--- src/rtl/fifo_arb_pkg.sv ---
`default_nettype none
// ============================================================================
// Module   : fifo_arb_pkg
// Brief    : Shared types, default sizes and the burst-length clamp used by
//            the async-FIFO read-port arbiter.
// Revision : 1.0 - initial release
// ============================================================================
package fifo_arb_pkg;

  localparam int c_NUM_REQ_DEF   = 4;
  localparam int c_MAX_BURST_DEF = 8;

  typedef enum logic [0:0] {
    IDLE  = 1'b0,
    BURST = 1'b1
  } arb_state_t;

  // A zero request still moves one word; anything over the ceiling is cut to it.
  function automatic int unsigned clamp_burst(input int unsigned len,
                                              input int unsigned max_len);
    if (len == 0) begin
      return 1;
    end else if (len > max_len) begin
      return max_len;
    end else begin
      return len;
    end
  endfunction

endpackage
`default_nettype wire

--- src/rtl/fifo_rd_arbiter_rr_pick.sv ---
`default_nettype none
// ============================================================================
// Module   : rr_pick
// Brief    : Combinational round-robin selector. Returns the first active
//            request at or above rr_ptr, wrapping modulo NUM_REQ.
// Revision : 1.0 - initial release
// ============================================================================
module rr_pick
  import fifo_arb_pkg::*;
#(
  parameter int NUM_REQ = c_NUM_REQ_DEF,
  parameter int ID_W    = $clog2(NUM_REQ)
) (
  input  logic [NUM_REQ-1:0] req,
  input  logic [ID_W-1:0]    rr_ptr,
  output logic               valid,
  output logic [ID_W-1:0]    index,
  output logic [NUM_REQ-1:0] onehot
);

  // Walk NUM_REQ positions starting at rr_ptr; the first hit wins.
  always_comb begin
    logic [ID_W-1:0] w_pos;
    w_pos  = '0;
    valid  = 1'b0;
    index  = '0;
    onehot = '0;
    for (int i = 0; i < NUM_REQ; i++) begin
      w_pos = ID_W'((int'(rr_ptr) + i) % NUM_REQ);
      if (!valid && req[w_pos]) begin
        valid         = 1'b1;
        index         = w_pos;
        onehot[w_pos] = 1'b1;
      end
    end
  end

endmodule
`default_nettype wire

--- src/rtl/fifo_rd_arbiter.sv ---
`default_nettype none
// ============================================================================
// Module   : fifo_rd_arbiter
// Brief    : Read-domain arbiter sharing the async FIFO read port among
//            NUM_REQ consumers in round-robin bursts; every returned word is
//            tagged with the owning consumer ID.
// Revision : 1.0 - initial release
// ============================================================================
module fifo_rd_arbiter
  import fifo_arb_pkg::*;
#(
  parameter  int NUM_REQ    = c_NUM_REQ_DEF,
  parameter  int DATA_WIDTH = 8,
  parameter  int MAX_BURST  = c_MAX_BURST_DEF,
  localparam int ID_W       = $clog2(NUM_REQ),
  localparam int BL_W       = $clog2(MAX_BURST + 1)
) (
  input  logic                  rclk,
  input  logic                  rrst,
  input  logic [NUM_REQ-1:0]    req,
  input  logic [BL_W-1:0]       burst_len,
  input  logic                  rempty,
  input  logic [DATA_WIDTH-1:0] rdata,
  output logic                  rinc,
  output logic [NUM_REQ-1:0]    gnt,
  output logic                  busy,
  output logic [DATA_WIDTH-1:0] dout,
  output logic                  dout_valid,
  output logic [ID_W-1:0]       dout_id,
  output logic                  burst_done
);

  localparam logic [ID_W-1:0] c_LAST_ID = ID_W'(NUM_REQ - 1);

  arb_state_t         r_state;
  arb_state_t         w_state_nxt;
  logic [ID_W-1:0]    r_owner;
  logic [ID_W-1:0]    r_rr_ptr;
  logic [BL_W-1:0]    r_len;
  logic [BL_W-1:0]    r_count;
  logic [BL_W-1:0]    w_count_inc;
  logic [BL_W-1:0]    w_len_clamped;
  logic [NUM_REQ-1:0] r_gnt;
  logic               w_pick_valid;
  logic [ID_W-1:0]    w_pick_idx;
  logic [NUM_REQ-1:0] w_pick_onehot;
  logic               w_take;
  logic               w_rinc;
  logic               w_last;
  logic               w_exit;

  rr_pick #(
    .NUM_REQ (NUM_REQ),
    .ID_W    (ID_W)
  ) u_rr_pick (
    .req    (req),
    .rr_ptr (r_rr_ptr),
    .valid  (w_pick_valid),
    .index  (w_pick_idx),
    .onehot (w_pick_onehot)
  );

  assign w_len_clamped = BL_W'(clamp_burst(32'(burst_len), MAX_BURST));
  assign w_count_inc   = r_count + BL_W'(1);

  // Next-state and read-increment decode; the last word of a full burst and an
  // owner dropping its request both leave BURST on the same edge.
  always_comb begin
    w_state_nxt = r_state;
    w_take      = 1'b0;
    w_rinc      = 1'b0;
    w_last      = 1'b0;
    w_exit      = 1'b0;
    case (r_state)
      IDLE: begin
        if (w_pick_valid && !rempty) begin
          w_take      = 1'b1;
          w_state_nxt = BURST;
        end
      end
      BURST: begin
        w_rinc = !rempty && req[r_owner] && (r_count < r_len);
        w_last = w_rinc && (w_count_inc == r_len);
        if (w_last || !req[r_owner] || (r_count >= r_len)) begin
          w_exit      = 1'b1;
          w_state_nxt = IDLE;
        end
      end
      default: w_state_nxt = IDLE;
    endcase
  end

  // State register.
  always_ff @(posedge rclk) begin
    if (rrst) begin
      r_state <= IDLE;
    end else begin
      r_state <= w_state_nxt;
    end
  end

  // Burst bookkeeping: owner/length latch at grant, count, round-robin pointer.
  always_ff @(posedge rclk) begin
    if (rrst) begin
      r_owner  <= '0;
      r_len    <= '0;
      r_count  <= '0;
      r_rr_ptr <= '0;
      r_gnt    <= '0;
    end else if (w_take) begin
      r_owner <= w_pick_idx;
      r_len   <= w_len_clamped;
      r_count <= '0;
      r_gnt   <= w_pick_onehot;
    end else begin
      if (w_rinc) begin
        r_count <= w_count_inc;
      end
      if (w_exit) begin
        r_gnt    <= '0;
        r_rr_ptr <= (r_owner == c_LAST_ID) ? '0 : r_owner + ID_W'(1);
      end
    end
  end

  // Output word register: captures the memory word on each read increment.
  always_ff @(posedge rclk) begin
    if (rrst) begin
      dout       <= '0;
      dout_id    <= '0;
      dout_valid <= 1'b0;
      burst_done <= 1'b0;
    end else begin
      dout_valid <= w_rinc;
      burst_done <= w_last;
      if (w_rinc) begin
        dout    <= rdata;
        dout_id <= r_owner;
      end
    end
  end

  assign rinc = w_rinc;
  assign gnt  = r_gnt;
  assign busy = (r_state == BURST);

endmodule
`default_nettype wire

--- config.mk ---
export PLATFORM = asap7
export DESIGN_NAME = fifo_rd_arbiter
export DESIGN_NICKNAME = d
export VERILOG_FILES = /design/src/rtl/fifo_arb_pkg.sv /design/src/rtl/fifo_rd_arbiter_rr_pick.sv /design/src/rtl/fifo_rd_arbiter.sv
export SDC_FILE = /design/constraint.sdc
export NUM_CORES = 1
export LEC_CHECK = 0
export BUFFER_PORTS_ARGS = -buffer_cell BUFx2_ASAP7_75t_R
export CAP_MARGIN = 10
export CORE_ASPECT_RATIO = 0.8
export CORE_MARGIN = 1.5
export CORE_UTILIZATION = 51
export CORNER = TC
export DETAILED_ROUTE_END_ITERATION = 12
export GPL_ROUTABILITY_DRIVEN = 0
export PLACE_DENSITY = 0.78
export REMOVE_ABC_BUFFERS = 1
export SYNTH_ARGS = -nofsm -noshare
export SYNTH_HDL_FRONTEND = slang
export SYNTH_SLANG_ARGS = --single-unit
--- constraint.sdc ---
# times in ps, capacitances in fF
create_clock -name rclk -period 260 [get_ports rclk]
set_input_delay 65 -clock rclk [delete_from_list [all_inputs] [get_ports rclk]]
set_output_delay 65 -clock rclk [all_outputs]
set_load 2 [all_outputs]
Word level (Yosys, flattened, before mapping). Cells that the tools add are included. Widths: inputs -> output; s select.

Flip-flop bits (word level): 29. Output and inout bits: 18.

Add/sub/neg operators: 5. $lt $le $gt $ge: 12. Equal/unequal tests: 2. Mux-type cells: 42. Bitwise operators: 5. Reductions and logical operators: 23.

Operators with widths (number): $mux 4 (8); $mux 1 (19); $lt 2x3->1 const B (5); $or 4x4->4 (3); $logic_and 1x1->1 (11); $bmux 1 s2 (5); $mux 2 (5); $demux 1 s2 (4); $ge 2x1->1 const B (4); $logic_not 1->1 (5); $add 2x1->2 const B (2); $add 2x2->2 const B (2); $add 4x1->4 const B (1); $eq 4x4->1 (1); $ge 4x4->1 (1); $gt 4x4->1 const B (1); $logic_not 4->1 (1); $lt 4x4->1 (1); $reduce_or 2->1 (2); $eq 2x2->1 const B (1); $logic_or 1x1->1 (2); $not 1->1 (2); $pmux 1 s2 (1); $reduce_and 2->1 (1); $reduce_bool 2->1 (1).

Longest topological paths before layout.
Depth in word-level cells: 17. Gate-level depth with buffers: 8. Depth with buffers taken out: 7.

Cells and area by module. A second synthesis with hierarchy kept.

Cell total of the unflattened synthesis: 183. Area, all modules: 23.343 sq um.

Modules (own cells, without submodules): fifo_rd_arbiter (times used 1, cells an instance 154, area an instance 20.106 sq um, seq. area each 8.456 sq um); rr_pick (times used 1, cells an instance 29, area an instance 3.237 sq um, seq. area each 0.000 sq um).

Worst setup path after synthesis. No wires, ideal clock.

Kind: in2out. From: input port req[0]. To: output port rinc. Arrival: 211.0 ps. Data required time: 195.0 ps. Setup slack: -16.0 ps. Stages: 7. Path buffers: 2. Cell sequence: BUFx6f > AND2x2 > AO21x1 > AOI22x1 > AO211x2 > INVx3 > BUFx6f.

Longest elaborated chain between the ends: 5.

Ends and longest elaborated chain: start, declared (RTL line fifo_rd_arbiter.sv:20) `input logic [NUM_REQ-1:0] req,`; $bmux 1 s2 (RTL line fifo_rd_arbiter.sv:82) `w_rinc = !rempty && req[r_owner] && (r_count < r_len);`; $mux 1 (implied by the code) (RTL line fifo_rd_arbiter.sv:82); $logic_and 1x1->1 (2 in series) (RTL line fifo_rd_arbiter.sv:82); $mux 1 (RTL line fifo_rd_arbiter.sv:74) `case (r_state)`; end, declared (RTL line fifo_rd_arbiter.sv:24) `output logic rinc,`.

Every way passes these cells. The select of a mux whose other input is x is not followed.

Final worst setup path.
From: register r_owner[0]. To: output port rinc.

Longest elaborated chain between the ends: 5.

Ends and longest elaborated chain: start, declared (RTL line fifo_rd_arbiter.sv:37) `logic [ID_W-1:0] r_owner;`; start signal, assigned (RTL line fifo_rd_arbiter.sv:111) `r_owner <= w_pick_idx;`; $bmux 1 s2 (RTL line fifo_rd_arbiter.sv:82); $mux 1 (implied by the code) (RTL line fifo_rd_arbiter.sv:82); $logic_and 1x1->1 (2 in series) (RTL line fifo_rd_arbiter.sv:82); $mux 1 (RTL line fifo_rd_arbiter.sv:74).

Every way passes these cells. The select of a mux whose other input is x is not followed.

==> results.toml <==
[setup_path]
worstSetupPathType = "reg2out"
cp_cell_sequence = "AND2x2 > AO21x1 > AOI22x1 > AO211x2 > INVx3 > BUFx6f"
cpLargestDelayFamily = "compound AO/OA/AOI/OAI gates"
crit_buf_inv = 2
critPathLaunch = "r_owner[0]"
end_kind = "primary output"
slowest_stage = "DFFHQNx1"
worstPathRequired_ps = 195
arrival_ps = 246
start_kind = "flip-flop"
r2r_slack_ps = -31
critical_path.max_fanout = 4
slowest_delay_ps = 65
r2r-start = "r_owner[0]"

[sta]
slew_viol_final = 0
finalCritPeriodShare_pct = 119.6
skew_ps = 4.174
post-route-min-period_ps = 311.0
timing.final.ws_setup_ps = -51.05
fmax_mhz = 3215
relSlewSlack_pct = 78.06
hold_viol = 0
setup_viol = 21
whs_ps = 31.31
tightest_slew_ps = 70.22
fin_tns_setup_ps = -307.2
rsz0062_at_grt = "true"

[placement]
place_area_um2 = 31.01
dp_hpwl_um = 401.5
numPortBuffers = 36

[drt]
drt-wirelength-per-cell_um = 1.670
wl_um = 561
maxUsedRoutingLayer = "M5"
wl_m2_um = 205
drc = 0
vias = 2202
first_iter_violations = 32
wl_m4_um = 62
dr.pass1.iters = 4
wl_m3_um = 264
ant_nets = 0
vias_per_cell = 6.554

[clock_tree]
cts-htree-levels = 2
cts_tree = "done"
clockRootBuffer = "BUFx2"
cts.sinks = 29
clk_latency_ps = 52
cts_inserted_buffers = 5
cts_max_path_buffers = 2
path_clk_slew_ps = 29
postCtsHoldBufs = 0

[layout]
area_growth_syn_to_layout_pct = 31.26
fillers = 250
fin_area_um2 = 33.91
most-common-layout-cells = "BUFx2, BUFx3, INVx1"
final_util_pct = 68.80
diodes = 0
layout-drive-gt1-share_pct = 54.83
nets = 308
final_common_cell = "BUFx2"

[synth]
synth.distinct_cells = 33
synth_adder_area_share_pct = 0
synth_compound_area_share_pct = 33.63
yosys_warnings = 1
synth.yosys.seq_area_share_pct = 32.73
synth_xor_area_share_pct = 2.540
synth-simple-area-share_pct = 18.62
syn_area_um2 = 25.84
syn_inst = 215
synth_comb_area_leader = "compound AO/OA/AOI/OAI gates"
synth-seq-cells = 29
syn_area_per_cell_um2 = 0.1202

[global_route]
grt_pass1_wl_um = 864
grt-ovfl-total = 0
first_global_vias = 1875
grtUsageTotal_pct = 6.448
grt_max_degree = 17

[floorplan]
core_area_um2 = 49.30
die_w_um = 10.96
pin_count = 37
initial_core_util_pct = 52.41
dieArea_um2 = 102.6
die_y_um = 9.366
rows = 23

[power]
power.density_nw_per_um2 = 9548
static-leakage-power_nw = 36.27
total_power_uw = 323.8
vdd_drop_max_v = 0.003963

[flow_run]
cap_violations = 0

[outcome]
violations = "setup timing"
status = "finished, violations left"

[min_path]
holdCritPathClass = "in2reg"
min-delay-start = "rrst"
timing repair:
item | 4_1_cts | 5_1_grt
gates cloned | 0 | 1
endpoints found under the hold margin | 0 | 0
setup buffers | 4 | 12
endpoints found under the setup margin | 6 | 23
resized for setup | 4 | 18
pin swaps | 6 | 10
registers in the layout, summed over array words and instances (netlist names):
signal	cells
r_len	4
busy	1
gnt	4
dout	8
r_owner	2
r_rr_ptr	2
dout_id	2
dout_valid	1
burst_done	1
r_count	4
cell usage after synthesis (all sizes together):
master  instances  area [µm²]
NAND3           1      0.1604
OR2            12       1.050
OR4             2      0.2041
AOI211          1      0.1750
AO22            3      0.3937
AO211           2      0.4666
NAND2           8      0.6998
AO21           19       1.662
BUF            14       1.443
DFFHQN         29       8.456
OR3             5      0.4374
INV            40       1.779
AO221           3      0.4374
OAI21           2      0.2333
AND4            3      0.3062
AOI21           3      0.3499
AOI221          2      0.4082
AO32            6      0.6998
OA31            1      0.2187
AND2            8      0.6998
AND3            5      0.4666
NOR2            9      0.7873
OA211          16       1.866
OA21           16       1.633
AOI22           1      0.1458
XOR2            3      0.4957
XNOR2           1      0.1604
worst paths after layout:
| path | to | cells past startpoint |
|---|---|---|
| setup reg to reg | r_count[1] | 10 |
| hold / removal | r_owner[1] | 2 |
| hold reg to reg | r_len[0] | 2 |
| setup / recovery | rinc | 6 |
where the power goes:
part	switching (mW)	internal (mW)
sequential	0.00397	0.139
combinational	0.0362	0.0422
clock	0.0475	0.0552
total	0.0878	0.236
layer usage:
metal | track usage (%) | vias up
M1 | - | 878
M2 | 14.31 | 1121
M3 | 12.06 | 171
M4 | 2.363 | 32
M5 | 2.781 | 0
M6 | 0 | 0
M7 | 0 | -
kinds of logic (layout without fill, tap and decap cells):
logic type	count (synthesis)	after routing
AO/OA/AOI/OAI	75	75
XOR/XNOR	4	4
buffers and inverters	54	129
flip-flops	29	29
AND/OR/NAND/NOR	53	53
final cells by class:
cell class	count	area (µm²)	area share [%]
well taps	46	1.341	3.955
inverters	40	1.823	5.374
multi-input cells	132	14.35	42.30
flip-flops and latches	29	8.486	25.02
clock buffers	8	0.8456	2.494
repair buffers	81	7.071	20.85
metrics by stage:
stage               setup WS, ps  instances
floorplan                 -12.33        201
global placement          -14.07        312
detailed placement        -15.29        312
CTS                       -49.78        324
global route              -58.78        336
finish                    -51.05        336
No activity file was read; power rests on OpenSTA's default activity.
